[src/rtl/ddr_capture_writer.sv]
// ddr_capture_writer: packs 16-bit logic-analyzer samples into 64-bit words
// and issues single-beat MIG write commands into a circular capture region.
// Runs entirely in the MIG ui_clk domain.
module ddr_capture_writer #(
  parameter int                ADDR_W      = 27,
  parameter logic [ADDR_W-1:0] BASE_ADDR   = '0,
  parameter int                DEPTH_WORDS = 1 << 20,
  parameter int                ADDR_STEP   = 4
) (
  input  logic              ui_clk,
  input  logic              sys_rst,
  input  logic              init_calib_complete,
  input  logic              start,
  input  logic              stop,
  input  logic [15:0]       s_data,
  input  logic              s_valid,
  output logic              s_ready,
  output logic [ADDR_W-1:0] app_addr,
  output logic [2:0]        app_cmd,
  output logic              app_en,
  input  logic              app_rdy,
  output logic [63:0]       app_wdf_data,
  output logic [7:0]        app_wdf_mask,
  output logic              app_wdf_wren,
  output logic              app_wdf_end,
  input  logic              app_wdf_rdy,
  output logic              busy,
  output logic              done,
  output logic              wrapped,
  output logic              overrun,
  output logic [ADDR_W-1:0] wr_ptr
);

  typedef enum logic [2:0] {IDLE, WAIT_CAL, RUN, DRAIN, DONE} state_t;

  localparam logic [ADDR_W-1:0] STEP      = ADDR_W'(ADDR_STEP);
  localparam logic [ADDR_W-1:0] LAST_ADDR = BASE_ADDR + ADDR_W'((DEPTH_WORDS - 1) * ADDR_STEP);

  state_t            state;
  logic [63:0]       pack_data;
  logic [2:0]        pack_cnt;     // samples held in the pack, 0..4
  logic              pend_valid;   // a word owns the MIG command/data outputs
  logic              pack_full;
  logic              accept;
  logic              retire;
  logic              load;
  logic [ADDR_W-1:0] ptr_after;
  logic [7:0]        word_mask;

  assign pack_full = (pack_cnt == 3'd4);
  // Only a full pack facing an occupied pending slot can stall the sample stream.
  assign s_ready   = (state == RUN) && !(pack_full && pend_valid);
  assign accept    = s_valid && s_ready;
  // A handshake already completed leaves its enable low, so it counts as satisfied.
  assign retire    = pend_valid && (!app_en || app_rdy) && (!app_wdf_wren || app_wdf_rdy);
  // A pending slot being retired this cycle can take the next word immediately.
  assign load      = ((state == RUN && pack_full) || (state == DRAIN && pack_cnt != 3'd0))
                     && (!pend_valid || retire);
  assign ptr_after = (wr_ptr == LAST_ADDR) ? BASE_ADDR : wr_ptr + STEP;

  assign app_cmd     = 3'b000;
  assign app_wdf_end = app_wdf_wren;
  assign busy        = (state == WAIT_CAL) || (state == RUN) || (state == DRAIN);
  assign done        = (state == DONE);

  // Byte mask for the word being loaded: unfilled 16-bit slots are masked off.
  always_comb begin
    // NOTE: every path assigns word_mask, so no latch is inferred.
    word_mask = 8'h00;
    case (pack_cnt)
      3'd1:    word_mask = 8'hFC;
      3'd2:    word_mask = 8'hF0;
      3'd3:    word_mask = 8'hC0;
      default: word_mask = 8'h00;
    endcase
  end

  // Control FSM plus sticky status and the write pointer.
  always_ff @(posedge ui_clk or posedge sys_rst) begin
    if (sys_rst) begin
      state   <= IDLE;
      wrapped <= 1'b0;
      overrun <= 1'b0;
      wr_ptr  <= BASE_ADDR;
    end else begin
      // NOTE: non-blocking assignments keep every flop sampling pre-edge values.
      if (retire) begin
        wr_ptr <= ptr_after;
        if (wr_ptr == LAST_ADDR) wrapped <= 1'b1;
      end
      case (state)
        IDLE: begin
          if (stop)       state <= DONE;
          else if (start) state <= WAIT_CAL;
        end
        WAIT_CAL: begin
          if (stop)                     state <= DONE;
          else if (init_calib_complete) state <= RUN;
        end
        RUN: begin
          if (s_valid && !s_ready) overrun <= 1'b1;
          if (stop)                state <= DRAIN;
        end
        DRAIN: begin
          if (pack_cnt == 3'd0 && !pend_valid) state <= DONE;
        end
        DONE: begin
          if (start) begin
            state   <= WAIT_CAL;
            wrapped <= 1'b0;
            overrun <= 1'b0;
            wr_ptr  <= BASE_ADDR;
          end
        end
        default: state <= IDLE;
      endcase
    end
  end

  // Sample packer: slot k of the word holds bits [16k+15:16k].
  always_ff @(posedge ui_clk or posedge sys_rst) begin
    if (sys_rst) begin
      pack_data <= '0;
      pack_cnt  <= 3'd0;
    end else if (load) begin
      pack_data <= '0;
      pack_cnt  <= 3'd0;
      if (accept) begin
        pack_data[15:0] <= s_data;
        pack_cnt        <= 3'd1;
      end
    end else if (accept) begin
      pack_data[{pack_cnt[1:0], 4'b0000} +: 16] <= s_data;
      pack_cnt <= pack_cnt + 3'd1;
    end
  end

  // Pending word: command and data enables drop independently on their handshakes.
  always_ff @(posedge ui_clk or posedge sys_rst) begin
    if (sys_rst) begin
      pend_valid   <= 1'b0;
      app_en       <= 1'b0;
      app_wdf_wren <= 1'b0;
      app_addr     <= '0;
      app_wdf_data <= '0;
      app_wdf_mask <= '0;
    end else begin
      if (app_en && app_rdy)           app_en       <= 1'b0;
      if (app_wdf_wren && app_wdf_rdy) app_wdf_wren <= 1'b0;
      if (retire)                      pend_valid   <= 1'b0;
      if (load) begin
        pend_valid   <= 1'b1;
        app_en       <= 1'b1;
        app_wdf_wren <= 1'b1;
        app_addr     <= retire ? ptr_after : wr_ptr;
        app_wdf_data <= pack_data;
        app_wdf_mask <= word_mask;
      end
    end
  end

endmodule

[config.mk]
export PLATFORM = ihp-sg13g2
export DESIGN_NAME = ddr_capture_writer
export DESIGN_NICKNAME = d
export VERILOG_FILES = /design/src/rtl/ddr_capture_writer.sv
export SDC_FILE = /design/constraint.sdc
export NUM_CORES = 1
export LEC_CHECK = 0
export BUFFER_PORTS_ARGS = -buffer_cell sg13g2_buf_2
export CAP_MARGIN = 30
export CORE_MARGIN = 17
export CORE_UTILIZATION = 55
export CTS_CLUSTER_DIAMETER = 60
export DETAILED_ROUTE_END_ITERATION = 16
export PLACE_DENSITY_LB_ADDON = 0.15
export SYNTH_ARGS = -nofsm -noshare
export SYNTH_HDL_FRONTEND = slang
export SYNTH_SLANG_ARGS = --single-unit
[constraint.sdc]
create_clock -name ui_clk -period 7.39 [get_ports ui_clk]
set_input_delay 1.478 -clock ui_clk [delete_from_list [all_inputs] [get_ports ui_clk]]
set_output_delay 1.478 -clock ui_clk [all_outputs]
set_load 0.02 [all_outputs]
==> impl_metrics.yaml, run 1 <==
clock_tree:
  numCtsBuffers: 49
  clockBufferDepth: 3
  insertion_delay_ns: 0.39
  ctsHoldBuffers: 0
  tritoncts: "built"
  htreeDepth: 5
  cts_setup_buffers: 0
  ctsResizeCount: 0
  ctsRootBufferMaster: "buf_8"
  clkTransAtPathRegs_ns: 0.03
  cts.sinks: 196
die:
  taps: 0
  core_area_mm2: 0.0258
  ios: 161
  die_y_um: 197
  fp.dieW_um: 197
  start_util_pct: 56.6
  rows: 42
  die_area_mm2: 0.0388
sta:
  drv_fanout: 1
  setup_viol_count_final: 0
  rsz0062_at_grt: "no"
  min_period_ns: 3.26
  post-route-period-util_pct: 44.2
  slew_headroom_pct: 79.8
  setup-tns-final_ns: 0
  fin_worst_skew_ns: 0.0267
  slew_violations: 0
  hold_violations: 0
  max_freq_ghz: 0.306
  worst_slew_pin_slew_ns: 0.505
place:
  gp_congestion: 0.579
  dpl.hpwl_um: 20300
  io_buffers: 155
grt:
  overflow: 0
  grt_usage_pct: 9.19
  gr-usage-metal4_pct: 0.0229
  grt_start_max_net_pins: 17
  top_usage_layer: "Metal2"
  antenna_found_initial: 0
  metal2_usage_pct: 22.9
  grtUsagemetal3_pct: 14.7
  grt_pass1_wl_um: 41400
  grt_pass1_vias: 6010
route:
  vias: 5529
  ant_nets: 0
  drc: 0
  wl_per_cell_um: 28.7
  drtIter0Drc: 266
  wl_metal4_um: 360
  viasPerCell: 6.00
  first_pass_iters: 4
  metal3_length_um: 11900
  wl_metal2_um: 14200
  routed_wl_um: 26400
yosys:
  netlist_area_mm2: 0.0146
  synth_cell_types: 32
  syn_avg_cell_area_um2: 21.2
  synthCells: 689
  synth_seq_area_share_pct: 65.8
  yosysWarnings: 1
  synth_seq_cells: 196
worst_setup_path:
  cp_num_buf_inv: 6
  critPathLaunch: "app_rdy"
  reg2reg_slack_ns: 5.07
  critPathMostFrequentCell: "buf_1"
  r2r_start: "pack_cnt[1]"
  arrival_ns: 3.52
  required_ns: 7.65
  start_kind: "input pin"
  crit_path_end_kind: "flop"
  critPathKind: "in2reg"
  crit_family: "buffers and inverters"
  slowest_delay_ns: 0.43
  path_cells: "buf_2, nand2b_2, nand3_1, a221oi_1, buf_1, buf_1, buf_1, buf_1, buf_1, mux2_1"
  crit_path_max_fanout: 8
  crit_slowest_cell: "a221oi_1"
finish:
  final_cell_mix: "dfrbpq_1, buf_2, nand2_1"
  drive_gt1_share_pct: 23.0
  layout_commonest_cell: "dfrbpq_1"
  syn_to_final_growth_pct: 20.9
  diodes: 0
  final_nets: 944
pwr:
  power_leakage_nw: 635
  peakVddDrop_v: 0.00171
  p_int_mw: 2.54
  powerDensity_mw_per_mm2: 179
  switchingPower_mw: 0.612
  p_sw_share_pct: 19.4
  seq_power_share_pct: 57.9
  p_total_mw: 3.15
  clockPowerShare_pct: 30.3
  p_comb_share_pct: 11.8
status:
  outcome: "complete, but fails checks"
  violations: "max-fanout violations"
worst_hold_path:
  worstHoldStart: "app_addr[11]"
  min_path_type: "reg2reg"
job:
  maxCapViolations: 0
tightest hold or removal path, stage by stage (launching register included):
cell and delay [ns]:
dfrbpq_1 0.17, nand2_1 0.04, o21ai_1 0.04
metal layers:
layer	part of all wire, %	vias to the layer above
Metal1	-	2918
Metal2	54	2534
Metal3	45	77
Metal4	1.4	0
Metal5	0	-
power groups by stage:
stage | clock network [mW] | logic (mW) | registers, mW
finish | 0.956 | 0.372 | 1.82
detailed placement | 0 | 0.375 | 1.84
floorplan | 0 | 0.205 | 1.86
global route | 1.01 | 0.409 | 1.84
global placement | 0 | 0.364 | 1.83
CTS | 0.965 | 0.377 | 1.83
through the flow:
| stage | util (%) | instance area (um2) | setup WS [ns] | hold WS, ns | std cells |
|---|---|---|---|---|---|
| global route | 68.5 | 17600 | 3.92 | 0.251 | 922 |
| floorplan | - | 14600 | 2.38 | 0.272 | 693 |
| finish | 68.5 | 17600 | 4.13 | 0.284 | 922 |
| global placement | 62.6 | 16100 | 3.81 | 0.273 | 869 |
| CTS | 68.5 | 17600 | 4.09 | 0.286 | 922 |
| detailed placement | 62.6 | 16100 | 3.70 | 0.280 | 869 |
cell type report:
| class | count | area, um2 |
|---|---|---|
| clock buffers | 49 | 1500 |
| clock inverters | 4 | 21.8 |
| fillers | 1139 | 8120 |
| inverters | 40 | 218 |
| multi-input cells | 401 | 4330 |
| flip-flops and latches | 196 | 9600 |
| tie cells | 5 | 36.3 |
| repair buffers | 227 | 1930 |
kinds of logic (layout without fill, tap and decap cells):
family                 after synthesis  in the layout  synth area share [%]
AND/OR/NAND/NOR                    201            201                  11.3
flip-flops                         196            196                  65.8
AO/OA/AOI/OAI                      102            102                  6.82
buffers and inverters               91            320                  4.49
multiplexers                        71             71                  8.83
XOR/XNOR                            27             27                  2.69
other                                1              5                0.0497
Yosys cell counts:
library cell	instances	area, um2
buf_4	3	43.5
a22oi_1	34	369
buf_1	23	167
nand2b_1	3	27.2
mux2_1	71	1290
and4_1	1	14.5
nor3_1	4	36.3
xnor2_1	11	160
nor3_2	1	16.3
buf_2	25	227
nand2_1	101	733
and3_1	1	12.7
and2_1	10	90.7
dfrbpq_1	196	9600
nor2_1	45	327
nand2b_2	2	29.0
nor4_2	2	43.5
nor2b_1	2	18.1
nor2_2	3	32.7
or4_1	1	14.5
xor2_1	16	232
nand3b_1	1	12.7
a221oi_1	1	14.5
nor4_1	3	32.7
nand4_1	11	120
inv_1	40	218
a21oi_1	15	136
tielo	1	7.26
o21ai_1	51	463
a21o_1	1	12.7
or2_1	2	18.1
nand3_1	8	72.6
flip-flops by register name (all words and copies together) (netlist names), 3 cells and up:
name and count:
app_wdf_mask 3, state 3, app_addr 27, pack_cnt 3, wr_ptr 27, app_wdf_data 64, pack_data 64
final timing paths:
check | end | depth (start not counted)
max in group asynchronous | app_wdf_data[36] | 7
min reg2reg | app_addr[11] | 2
min | app_addr[11] | 2
max | app_wdf_data[37] | 10
max reg2reg | app_wdf_data[37] | 9
min in group asynchronous | pack_data[4] | 2
Note: power is estimated with default switching activity, not from simulation.
==> run 2, diff against run 1 <==
Clock period 7.39 ns to 3.15 ns, I/O delays scaled along.
==> impl_metrics.yaml, run 2 (synthesis gave the netlist of run 1 again) <==
finish:
  final_cell_mix: "dfrbpq_1, buf_2, nand2_1"
  final_nets: 951
  reg.largest.list: "app_wdf_data x64, pack_data x64"
  layout_commonest_cell: "dfrbpq_1"
  nFillCells: 1146
  drive_gt1_share_pct: 23.0
  syn_to_final_growth_pct: 21.3
  diodes: 0
worst_setup_path:
  crit_path_max_fanout: 8
  critPathLaunch: "app_rdy"
  arrival_ns: 2.17
  critPathMostFrequentCell: "buf_1"
  reg2reg_to: "app_wdf_data[22]"
  crit_slowest_cell: "buf_1"
  slowest_delay_ns: 0.23
  start_kind: "input pin"
  r2r_start: "pack_cnt[0]"
  required_ns: 3.40
  r2r_cells: 8
  critPathKind: "in2reg"
  reg2reg_slack_ns: 1.30
  crit_path_end_kind: "flop"
  path_cells: "buf_2, nand2b_2, nand3_1, a221oi_1, buf_1, buf_1, buf_1, buf_1, mux2_1"
pwr:
  peakVddDrop_v: 0.00675
  clockPowerShare_pct: 30.3
  switchingPower_mw: 1.45
  power_leakage_nw: 634
  p_sw_share_pct: 19.6
  p_comb_share_pct: 11.8
  p_int_mw: 5.96
  seq_power_share_pct: 57.8
  powerDensity_mw_per_mm2: 419
die:
  core_area_mm2: 0.0258
  rows: 42
  start_util_pct: 56.6
  die_y_um: 197
  die_area_mm2: 0.0388
  fp.dieW_um: 197
  taps: 0
  ios: 161
route:
  ant_nets: 0
  wl_metal4_um: 503
  wl_metal2_um: 14000
  drtIter0Drc: 276
  viasPerCell: 6.10
  vias: 5663
  wl_per_cell_um: 29.0
  drc: 0
  routed_wl_um: 26900
  first_pass_iters: 4
  metal3_length_um: 12400
clock_tree:
  ctsRootBufferMaster: "buf_8"
  ctsResizeCount: 0
  tritoncts: "built"
  numCtsBuffers: 49
  clkTransAtPathRegs_ns: 0.03
  insertion_delay_ns: 0.37
  cts_setup_buffers: 0
  ctsHoldBuffers: 0
  cts.sinks: 196
  htreeDepth: 5
  clockBufferDepth: 3
sta:
  slew_violations: 0
  setup_viol_count_final: 0
  slew_headroom_pct: 81.2
  rsz0062_at_grt: "no"
  fin_ws_ns: 1.23
  max_freq_ghz: 0.522
  hold_violations: 0
  post-route-period-util_pct: 60.8
  setup-tns-final_ns: 0
  worst_slew_pin_slew_ns: 0.471
  fin_worst_skew_ns: 0.00811
  min_period_ns: 1.92
  drv_fanout: 1
grt:
  grt_start_max_net_pins: 17
  antenna_found_initial: 0
  grt_pass1_vias: 6129
  grt_pass1_wl_um: 42200
  overflow: 0
  grt_usage_pct: 9.37
place:
  io_buffers: 155
  dp_slack_ns: 0.864
  gp_congestion: 0.584
  dpl.hpwl_um: 20800
worst_hold_path:
  min_path_type: "reg2reg"
  whs_path_depth: 2
  worstHoldStart: "app_addr[9]"
  hold_end: "app_addr[9]"
status:
  violations: "max-fanout violations"
  outcome: "complete, but fails checks"
job:
  maxCapViolations: 0
## run 2: worst max-delay path: cells and delay by family
kind / cells / cell delay (ns)
and+or+nand+nor: 2 / 0.25
muxes: 1 / 0.20
buffers and inverters: 5 / 0.89
AOI/OAI and AO/OA: 1 / 0.19
## run 2: power groups by stage
stage	sequential [mW]	combinational, mW	clock, mW
after floorplan	4.35	0.481	0
after global placement	4.31	0.856	0
after detailed placement	4.32	0.883	0
after CTS	4.29	0.889	2.27
after global routing	4.33	0.972	2.37
final	4.29	0.878	2.25
## run 2: final cells by class
type	count	area, um2	area share (%)
Multi-Input combinational cell	401	4330	24.5
Tie cell	5	36.3	0.205
Clock buffer	49	1500	8.50
Clock inverter	4	21.8	0.123
Inverter	40	220	1.24
Timing Repair Buffer	234	1990	11.2
Sequential cell	196	9600	54.3
## run 2: stage by stage
step           total power, mW  cell area, um2  instances  util (%)  hold WS, ns
2_1_floorplan             4.84           14600        693         -        0.272
3_3_place_gp              5.16           16200        876      62.8        0.272
3_5_place_dp              5.21           16200        876      62.8        0.279
4_1_cts                   7.45           17700        929      68.7        0.287
5_1_grt                   7.68           17700        929      68.7        0.303
6_report                  7.41           17700        929      68.7        0.283
## run 2: how the worst max path moves through the flow
stage	cells past startpoint	endpoint	slack [ns]
6_report	9	app_wdf_data[22]	1.23
5_1_grt	9	app_wdf_data[36]	1.14
4_1_cts	9	app_wdf_data[36]	1.26
3_5_place_dp	9	app_wdf_data[36]	0.86
3_3_place_gp	9	app_wdf_data[18]	0.88
2_1_floorplan	1	app_addr[0]	0.62
## run 2: metal layers
layer	vias to the layer above	part of all wire (%)	global-route usage [%]
Metal4	0	1.9	0.114
Metal3	79	46	15.0
Metal2	2649	52	23.3
Metal1	2935	-	-
Metal5	-	0	0
